`src/rtl/sin_voice_scheduler.sv`:
```
// rtl/sin_voice_scheduler.sv - time-multiplexed sine voice scheduler sharing one sine ROM
//
// Ports:
//   clk_i, rst_i      clock (rising edge) and asynchronous active-high reset
//   sample_tick_i     one-cycle pulse starting a round over all channels
//   mult_i, mult_en_i per-channel phase increment and its enable (disabled steps by 1)
//   level_i           per-channel unsigned 8-bit attenuation level
//   overrun_clr_i     clears the sticky overrun flag
//   rom_addr_o        address to the shared ROM (1-cycle read latency)
//   rom_data_i        signed ROM word for the address of the previous cycle
//   data_o            attenuated per-channel samples, updated together
//   valid_o           pulse in the cycle data_o has just been updated
//   busy_o            a round is in progress
//   overrun_o         sticky: a tick arrived while a round was in progress

module sin_voice_scheduler #(
  parameter int CHANNELS = 4,
  parameter int DWIDTH   = 16,
  parameter int RES      = 256,
  localparam int AW      = $clog2(RES)
) (
  input  logic                       clk_i,
  input  logic                       rst_i,
  input  logic                       sample_tick_i,
  input  logic [CHANNELS*AW-1:0]     mult_i,
  input  logic [CHANNELS-1:0]        mult_en_i,
  input  logic [CHANNELS*8-1:0]      level_i,
  input  logic                       overrun_clr_i,
  output logic [AW-1:0]              rom_addr_o,
  input  logic [DWIDTH-1:0]          rom_data_i,
  output logic [CHANNELS*DWIDTH-1:0] data_o,
  output logic                       valid_o,
  output logic                       busy_o,
  output logic                       overrun_o
);

  localparam int CW = (CHANNELS > 1) ? $clog2(CHANNELS) : 1;
  localparam int SW = AW + 2;
  localparam int PW = DWIDTH + 9;
  localparam logic [CW-1:0] LAST_CH = CW'(CHANNELS - 1);
  localparam logic [SW-1:0] RES_W   = SW'(RES);

  typedef enum logic [1:0] {IDLE, ADDR, DATA, DONE} state_t;

  state_t        state_q, state_d;
  logic [CW-1:0] ch_q, ch_d;

  logic [AW-1:0]            phase_q  [CHANNELS];
  logic signed [DWIDTH-1:0] shadow_q [CHANNELS];

  // Controls of the channel currently being served.
  logic [AW-1:0] mult_ch;
  logic [7:0]    level_ch;
  logic          en_ch;

  logic [AW-1:0] inc;
  logic [SW-1:0] sum_raw, sum_1;
  logic [AW-1:0] phase_next;

  logic signed [PW-1:0]     rom_ext, lvl_ext, prod, prod_sh;
  logic signed [DWIDTH-1:0] atten;
  logic                     unused_prod_bits;

  always_comb begin
    mult_ch  = mult_i[int'(ch_q)*AW +: AW];
    level_ch = level_i[int'(ch_q)*8 +: 8];
    en_ch    = mult_en_i[ch_q];
    inc      = en_ch ? mult_ch : AW'(1);
    // mult can reach 2^AW-1, which may exceed RES when RES is not a power of two,
    // so the sum can need up to two modulus corrections.
    sum_raw  = {2'b00, phase_q[ch_q]} + {2'b00, inc};
    sum_1    = (sum_raw >= RES_W) ? (sum_raw - RES_W) : sum_raw;
    phase_next = (sum_1 >= RES_W) ? AW'(sum_1 - RES_W) : AW'(sum_1);
  end

  // Signed sample times unsigned level; the shift is arithmetic, giving floor division.
  always_comb begin
    rom_ext = {{9{rom_data_i[DWIDTH-1]}}, rom_data_i};
    lvl_ext = {{(DWIDTH + 1){1'b0}}, level_ch};
    prod    = rom_ext * lvl_ext;
    prod_sh = prod >>> 8;
    atten   = prod_sh[DWIDTH-1:0];
  end

  assign unused_prod_bits = ^prod_sh[PW-1:DWIDTH];

  always_ff @(posedge clk_i or posedge rst_i) begin
    if (rst_i) begin
      state_q <= IDLE;
      ch_q    <= '0;
    end else begin
      state_q <= state_d;
      ch_q    <= ch_d;
    end
  end

  always_comb begin
    state_d = state_q;
    ch_d    = ch_q;
    case (state_q)
      IDLE: begin
        if (sample_tick_i) begin
          state_d = ADDR;
          ch_d    = '0;
        end
      end
      ADDR: state_d = DATA;
      DATA: begin
        if (ch_q == LAST_CH) begin
          state_d = DONE;
        end else begin
          state_d = ADDR;
          ch_d    = ch_q + CW'(1);
        end
      end
      DONE: begin
        if (sample_tick_i) begin
          state_d = ADDR;
          ch_d    = '0;
        end else begin
          state_d = IDLE;
        end
      end
      default: state_d = IDLE;
    endcase
  end

  assign valid_o = (state_q == DONE);
  assign busy_o  = (state_q == ADDR) || (state_q == DATA);

  always_ff @(posedge clk_i or posedge rst_i) begin
    if (rst_i) begin
      rom_addr_o <= '0;
      data_o     <= '0;
      overrun_o  <= 1'b0;
      for (int k = 0; k < CHANNELS; k++) begin
        phase_q[k]  <= '0;
        shadow_q[k] <= '0;
      end
    end else begin
      // The address is registered on entry to ADDR so it is stable for the whole
      // ADDR cycle and simply holds afterwards.
      if (state_d == ADDR) begin
        rom_addr_o <= phase_q[ch_d];
      end
      if (state_q == DATA) begin
        phase_q[ch_q]  <= phase_next;
        shadow_q[ch_q] <= atten;
        // The last channel's sample is still in flight, so it bypasses the shadow
        // to land in data_o together with the others.
        if (ch_q == LAST_CH) begin
          for (int k = 0; k < CHANNELS; k++) begin
            data_o[k*DWIDTH +: DWIDTH] <= (k == CHANNELS - 1) ? atten : shadow_q[k];
          end
        end
      end
      if (sample_tick_i && busy_o) begin
        overrun_o <= 1'b1;
      end else if (overrun_clr_i) begin
        overrun_o <= 1'b0;
      end
    end
  end

endmodule

```
`config.mk`:
```
export PLATFORM = ihp-sg13g2
export DESIGN_NAME = sin_voice_scheduler
export DESIGN_NICKNAME = d
export VERILOG_FILES = /design/src/rtl/sin_voice_scheduler.sv
export SDC_FILE = /design/constraint.sdc
export NUM_CORES = 1
export LEC_CHECK = 0
export ABC_AREA = 1
export BUFFER_PORTS_ARGS = -buffer_cell sg13g2_buf_1
export CORE_UTILIZATION = 25
export DETAILED_ROUTE_END_ITERATION = 8
export GPL_TIMING_DRIVEN = 0
export SLEW_MARGIN = 20
export SYNTH_ARGS = -nofsm -noshare
export SYNTH_HDL_FRONTEND = slang
export SYNTH_SLANG_ARGS = --single-unit
```
`constraint.sdc`:
```
create_clock -name clk_i -period 6.1 [get_ports clk_i]
set_clock_uncertainty 0.1 [all_clocks]
set_input_delay 0.915 -clock clk_i [delete_from_list [all_inputs] [get_ports clk_i]]
set_output_delay 0.915 -clock clk_i [all_outputs]
set_load 0.005 [all_outputs]
```
Word-level counts from Yosys, hierarchy flattened
Cells that the tools add are included.

storage, ports and cells
  bits of input ports = 88
  word-level logic and storage cells = 66
  memories kept = 0
  bits in latches = 0
  memory bits (writable) = 0
  register bits after elaboration = 173
  bits in read-only memories = 0

cells by class
  div/mod/pow operators = 0
  equality and inequality tests = 5
  multipliers = 1
  add/sub/neg operators = 4
  reduce and logical (&&, ||, !) cells = 7
  bitwise gates (word level) = 2
  shift operators = 2
  magnitude comparators = 6
  mux-type cells = 26

operator list
  kind                  count
  $bwmux 64             1
  $shiftx 32x6->8       2
  $mux 8                7
  $bmux 8 s2            2
  $bwmux 32             1
  $demux 16 s2          1
  $mul 16x9->24         1
  $demux 8 s2           1
  $mux 16               1
  $ge 10x9->1 const B   1
  $mux 10               1
  $sub 9x9->10 const B  1
  $add 8x8->9           1
  $ge 9x9->1 const B    1
  $mux 2                4
  $pmux 2 s4            1
  $sub 8x1->8 const B   1
  $eq 2x2->1 const B    3
  $ge 3x3->1 const B    2
  $not 2->3             2
  $eq 2x1->1 const B    2
  $mux 1                4
  $pmux 2 s2            1
  $lt 2x3->1 const B    1
  9 further kinds       10

Longest topological paths before layout
Gate-level depths: netlist (run 1).

  depth after elaboration = 10
  gate-level depth with buffers = 42
  mapped depth without buffers = 39

Least setup slack after synthesis (run 1)
OpenSTA, ideal clock, no wires.

  path kind = input to register
  from = input port level_i[20]
  to = register data_o[60]
  path slack = 2.524 ns
  cell stages on the path = 30
  arrival time = 3.351 ns
  required time = 5.875 ns
  cells stage by stage = nand3_1 nand2_1 inv_1 nand2_2 buf_8 nand2_1 xnor2_1 xor2_1 xor2_1 xnor2_1 xnor2_1 xnor2_1 xnor2_1 nand2b_2 inv_2 nor2b_2 nand3_1 nand2_2 nand3_1 nand2_2 nand3_1 nand2_2 nand2_2 nand2_2 nand2_2 nand3_1 nand2_2 o21ai_1 buf_4 a21oi_2

on the way
  longest elaborated chain between the ends = 2

RTL lines
  what                           RTL line  RTL
  start, declared                27        input logic [CHANNELS*8-1:0] level_i,
  $shiftx 32x6->8                66        level_ch = level_i[int'(ch_q)*8 +: 8];
  $mul 16x9->24                  80        prod = rom_ext * lvl_ext;
  end signal, assigned by index  153       data_o[k*DWIDTH +: DWIDTH] <= (k == CHANNELS - 1) ? atten : shadow_q[k];
  end, declared                  31        output logic [CHANNELS*DWIDTH-1:0] data_o,

No other way between the ends.
A chain may end at the register's enable or synchronous reset.

Final worst setup path (run 1)
  from = register ch_q[1]
  to = register shadow_q[25] (netlist bit)

on the way
  longest elaborated chain between the ends = 6

RTL lines
  what                                                                   RTL line  RTL
  start, declared                                                        46        logic [CW-1:0] ch_q, ch_d;
  start signal, assigned                                                 93        ch_q <= ch_d;
  parallel branches: the longest is 5 deep, another holds $mul 16x9->24  n/a
  $bwmux 64 *                                                            148       shadow_q[ch_q] <= atten;
  end signal, assigned by index                                          148
  end, declared                                                          49        logic signed [DWIDTH-1:0] shadow_q [CHANNELS];

Mark *: on every way between the ends.

==> results_dict.tcl, run 1 <==
set metrics [dict create \
    first_iter_violations 696 \
    fin_tns_setup_ns 0 \
    clock-sinks 157 \
    drv_fanout 1 \
    drive_gt1_share_pct 8.17 \
    violations "max-fanout violations" \
    period_needed_ns 4.30 \
    outcome "complete, but fails checks" \
    hold_buffers 0 \
    clock_latency_ns 0.28 \
    clk_pin_slew_ns 0.02 \
    cts_tree "built" \
    critPathLaunchType "flip-flop" \
    seq_area_frac_synth_pct 35.0 \
    dieArea_um2 110000 \
    multiInputGateArea_um2 12500 \
    grtUsageTotal_pct 6.59 \
    cts.path.max_buffers 3 \
    metal4_length_um 3210 \
    num_antenna_cells 0 \
    dr.pass1.iters 5 \
    post_drt_wl_per_cell_um 29.2 \
    critPathMaxStageDelay_ns 0.29 \
    ys_types 32 \
    grt_max_degree 17 \
    timing.rr.start "ch_q[1]" \
    drv_cap 0 \
    cts.root.buffer_cell "buf_16" \
    ant_nets 0 \
    hp-start "shadow_q[63]" \
    holdPathEnd "shadow_q[63]" \
    io_buffers 153 \
    cts_resized 0 \
    grt_first_pass_wirelength_um 84600 \
    setup_violations 0 \
    critPathSlowestCell "xnor2_1" \
    ff_latch_area_um2 7690 \
    antenna_found_initial 0 \
    timing.hold.ws_ns 0.187 \
    post-cts-setup-buffers 0 \
    dp_slack_ns 1.77 \
    netlist_instances 1650 \
    ys_ff_latch 157 \
    path_max_fanout 8 \
    taps 0 \
    fmax_ghz 0.233 \
    start_util_pct 25.2 \
    routed_via_density 6.22 \
    metal2_length_um 30300 \
    rsz0062_at_grt "no" \
    rows 78 \
    cp.required_ns 6.14 \
    fillers 5890 \
    tightest_slew_ns 0.452 \
    finalNetCount 2020 \
    endpoint_kind "flip-flop" \
    wl_um 56500 \
    vias 12000 \
    fin_crit_sh_pct 70.5 \
    die_y_um 332 \
    timing.rr.end "shadow_q[25]" \
    fin_ws_ns 1.80 \
    hpwl_um 46500 \
    r2r_cells 31 \
    numCtsBuffers 49 \
    die_w_um 332 \
    syn_avg_cell_area_um2 13.3 \
    drv_slew 0 \
    slew_headroom_pct 82.0 \
    first_global_vias 11600 \
    synthToLayoutAreaGrowth_pct 17.8 \
    worst_path_most_repeated_cell "xor2_1" \
    path_class "flip-flop to flip-flop" \
    arrival_ns 4.34 \
    finish.utilization_pct 29.7 \
    drc 0 \
    whs_path_depth 2 \
    syn-num-nets 1738 \
    io_pins 163 \
    gp_congestion 0.517 \
    route.metal3.wl_um 23000 \
    core_um2 87300 \
    syn_area_um2 22000 \
    hold_path.class "flip-flop to flip-flop" \
    finalHoldViolations 0 \
    cts.htree.levels 5 \
    ys_warn_count 1 \
    grt_overflow 0 \
    r2r_slack_ns 1.80 \
]
-- metrics by stage --
step	area, um^2	cells
2_1_floorplan	22000	1650
4_1_cts	25900	1933
3_3_place_gp	23100	1803
6_report	25900	1933
5_1_grt	25900	1933
3_5_place_dp	23700	1881
-- routing by layer --
metal / vias up / part of all wire, % / global-route usage [%]
Metal2: 5636 / 54 / 17.3
Metal1: 5969 / - / -
Metal5: - / 0.012 / 0
Metal4: 2 / 5.7 / 0.230
Metal3: 425 / 41 / 9.59
-- synthesized netlist by cell type, drive strengths merged --
library cell  count  area (um^2)
nand3            99          898
nor2b            31          285
a221oi            2         29.0
a21o             26          330
nand2b           35          345
and2             28          254
nor3              3         27.2
xor2            111         1610
or2               5         45.4
buf              82          973
inv             138          789
mux2             53          962
nor2            247         1860
nand3b            2         25.4
nand2           314         2420
dfrbpq          157         7690
xnor2            85         1230
o21ai            53          481
a22oi            44          477
a21oi           135         1250
-- critical path: cells and delay by family, from the launching register on --
family / cells / cell delay [ns]
buf+inv: 7 / 1.09
flops: 1 / 0.19
simple gates: 14 / 1.17
xor+xnor: 8 / 1.32
compound gates: 2 / 0.26
-- worst max-delay path by stage --
stage / slack [ns] / cells after the start / from / end
global placement: 1.15 / 2 / rst_i / rom_addr_o[0]
global route: 1.41 / 31 / ch_q[1] / shadow_q[57]
CTS: 1.76 / 31 / ch_q[1] / data_o[57]
floorplan: 2.20 / 1 / rst_i / ch_q[0]
finish: 1.80 / 31 / ch_q[1] / shadow_q[25]
detailed placement: 1.77 / 31 / ch_q[1] / shadow_q[41]
-- area by class of cell --
class | instances | area share (%)
timing repair buffer | 231 | 6.47
buffer | 82 | 3.76
inverter | 138 | 3.05
multi-input combinational | 1273 | 48.4
clock inverter | 3 | 0.0631
sequential | 157 | 29.7
clock buffer | 49 | 8.58
-- registers in the layout, indices dropped and copies added, names as in the netlist --
signal and flops:
ch_q 2, data_o 64, overrun_o 1, phase_q 32, rom_addr_o 8, shadow_q 48, state_q 2
-- placed cells by master (no fill, tap or decap), drive strengths merged --
| cell type | n |
|---|---|
| nor2b | 31 |
| nand2b | 35 |
| or2 | 5 |
| o21ai | 53 |
| inv | 141 |
| a22oi | 44 |
| a221oi | 2 |
| buf | 362 |
| and2 | 28 |
| a21o | 26 |
| mux2 | 53 |
| dfrbpq | 157 |
| nand3 | 99 |
| xnor2 | 85 |
| a21oi | 135 |
| nand2 | 314 |
| nor3 | 3 |
| nand3b | 2 |
| xor2 | 111 |
| nor2 | 247 |
-- cells by family (layout without fill, tap and decap cells) --
| logic type | after synthesis | in the layout | synth area share (%) |
|---|---|---|---|
| AND/OR/NAND/NOR | 764 | 764 | 28.0 |
| flip-flops | 157 | 157 | 35.0 |
| multiplexers | 53 | 53 | 4.37 |
| XOR/XNOR | 196 | 196 | 12.9 |
| AO/OA/AOI/OAI | 260 | 260 | 11.7 |
| buffers and inverters | 220 | 503 | 8.01 |
Power of run 1 is left out: the tool's default activity adds up to more than one toggle a clock period on the data nets, which glitch-free logic cannot reach.
==> run 2: changes to the inputs <==
==> constraint.sdc (replaced) <==
create_clock -name clk_i -period 4.4 [get_ports clk_i]
set_clock_uncertainty 0.1 [all_clocks]
set_input_delay 0.66 -clock clk_i [delete_from_list [all_inputs] [get_ports clk_i]]
set_output_delay 0.66 -clock clk_i [all_outputs]
set_load 0.005 [all_outputs]
==> run 2 against run 1 <==
Net effect:
- the run still ends with max-fanout violations unresolved
- sequential share of layout area is essentially flat
- non-clock buffer count grew 2
- flip-flop and latch count is the same
- worst hold slack is essentially flat
- worst setup slack lost 1.4 ns
- global-route usage is the same
- final cell count grew 0.10%
- critical endpoint is now shadow_q[43]
- via count is essentially flat
==> results_dict.tcl, run 2 (synthesized netlist as in run 1, its figures left out) <==
set metrics [dict create \
    start_util_pct 25.2 \
    critPathMaxStageDelay_ns 0.20 \
    die_y_um 332 \
    ant_nets 0 \
    tightest_slew_ns 0.439 \
    cp_top_family "simple AND/OR/NAND/NOR gates" \
    slew_headroom_pct 82.5 \
    critPathSlowestCell "nor2_2" \
    io_pins 163 \
    final_cell_mix "buf_1 (277), nand2_1 (276), nor2_1 (228)" \
    finalNetCount 2022 \
    drv_cap 0 \
    grt_max_degree 17 \
    hpwl_um 46500 \
    io_buffers 153 \
    path_class "flip-flop to flip-flop" \
    final_common_cell "buf_1" \
    dpl.cell_count 1881 \
    cts.root.buffer_cell "buf_16" \
    regMostFlops "data_o" \
    wl_um 56600 \
    largest_register_ffs 64 \
    timing.hold.ws_ns 0.187 \
    finish.utilization_pct 29.7 \
    cts_tree "built" \
    synthToLayoutAreaGrowth_pct 17.9 \
    grt_overflow 0 \
    antenna_found_initial 0 \
    top_regs "data_o: 64 flops, shadow_q: 48 flops, phase_q: 32 flops" \
    path_depth 33 \
    violations "max-fanout violations" \
    numCtsBuffers 49 \
    gp_congestion 0.517 \
    fillers 5889 \
    cts.path.max_buffers 3 \
    r2r_cells 33 \
    path_buf_inv 8 \
    path_max_fanout 8 \
    first_iter_violations 710 \
    drive_gt1_share_pct 8.32 \
    clk_pin_slew_ns 0.02 \
    finalHoldViolations 0 \
    num_antenna_cells 0 \
    setup_violations 0 \
    hold_buffers 0 \
    grt_first_pass_wirelength_um 84600 \
    clock-sinks 157 \
    cts.htree.levels 5 \
    post_drt_wl_per_cell_um 29.2 \
    drv_slew 0 \
    instances_no_fill 1935 \
    fmax_ghz 0.249 \
    dr.pass1.iters 4 \
    outcome "complete, but fails checks" \
    fin_crit_sh_pct 91.2 \
    grtUsageTotal_pct 6.59 \
    hold_path.class "flip-flop to flip-flop" \
    worst_path_most_repeated_cell "xor2_1" \
    rows 78 \
    routed_via_density 6.22 \
    rsz0062_at_grt "no" \
    endpoint_kind "flip-flop" \
    period_needed_ns 4.01 \
    whs_path_depth 2 \
    arrival_ns 4.08 \
    dieArea_um2 110000 \
    die_w_um 332 \
    drc 0 \
    core_um2 87300 \
    clock_latency_ns 0.28 \
    drv_fanout 1 \
    taps 0 \
    vias 12000 \
    critPathLaunchType "flip-flop" \
    cp.required_ns 4.46 \
    first_global_vias 11600 \
    fin_tns_setup_ns 0 \
]
-- run 2: final cells by class --
type | instances | area [um^2] | share of cell area [%]
sequential | 157 | 7690 | 29.7
multi-input combinational | 1273 | 12500 | 48.3
buffer | 82 | 973 | 3.75
inverter | 138 | 789 | 3.05
clock inverter | 3 | 16.3 | 0.0630
clock buffer | 49 | 2220 | 8.58
timing repair buffer | 233 | 1700 | 6.55
-- run 2: path summary, 6_finish.rpt --
check	from	end	slack (ns)
hold reg to reg	shadow_q[63]	shadow_q[63]	0.19
setup / recovery	ch_q[1]	shadow_q[43]	0.39
max in group asynchronous	rst_i	data_o[28]	2.67
setup reg to reg	ch_q[1]	shadow_q[43]	0.39
hold / removal	shadow_q[63]	shadow_q[63]	0.19
min in group asynchronous	rst_i	shadow_q[47]	0.70
-- run 2: metal layers --
| metal | up-vias | track usage, % | routed length, um |
|---|---|---|---|
| Metal4 | 3 | 0.230 | 2990 |
| Metal1 | 5972 | - | - |
| Metal2 | 5651 | 17.3 | 30500 |
| Metal3 | 410 | 9.59 | 23000 |
| Metal5 | - | 0 | 14 |
-- run 2: timing repair --
item	4_1_cts	5_1_grt
hold endpoints to repair	0	0
endpoints found under the setup margin	0	27
setup buffers	0	2
resized for setup	0	2
-- run 2: metrics by stage --
step                      worst slack (ns)  area (um^2)
after detailed placement            0.0744        23700
after global placement              -0.300        23100
final                                0.386        25900
after global routing               0.00780        25900
after floorplan                      0.759        22000
after CTS                           0.0612        25900
-- run 2: worst reg2reg max path, delay by kind of cell, from the launching register on --
family	cells	stage delay (ns)
simple gates	17	1.39
buf+inv	8	1.04
xor+xnor	7	1.02
flops	1	0.19
compound gates	1	0.13
Power of run 2 is left out for the same reason.
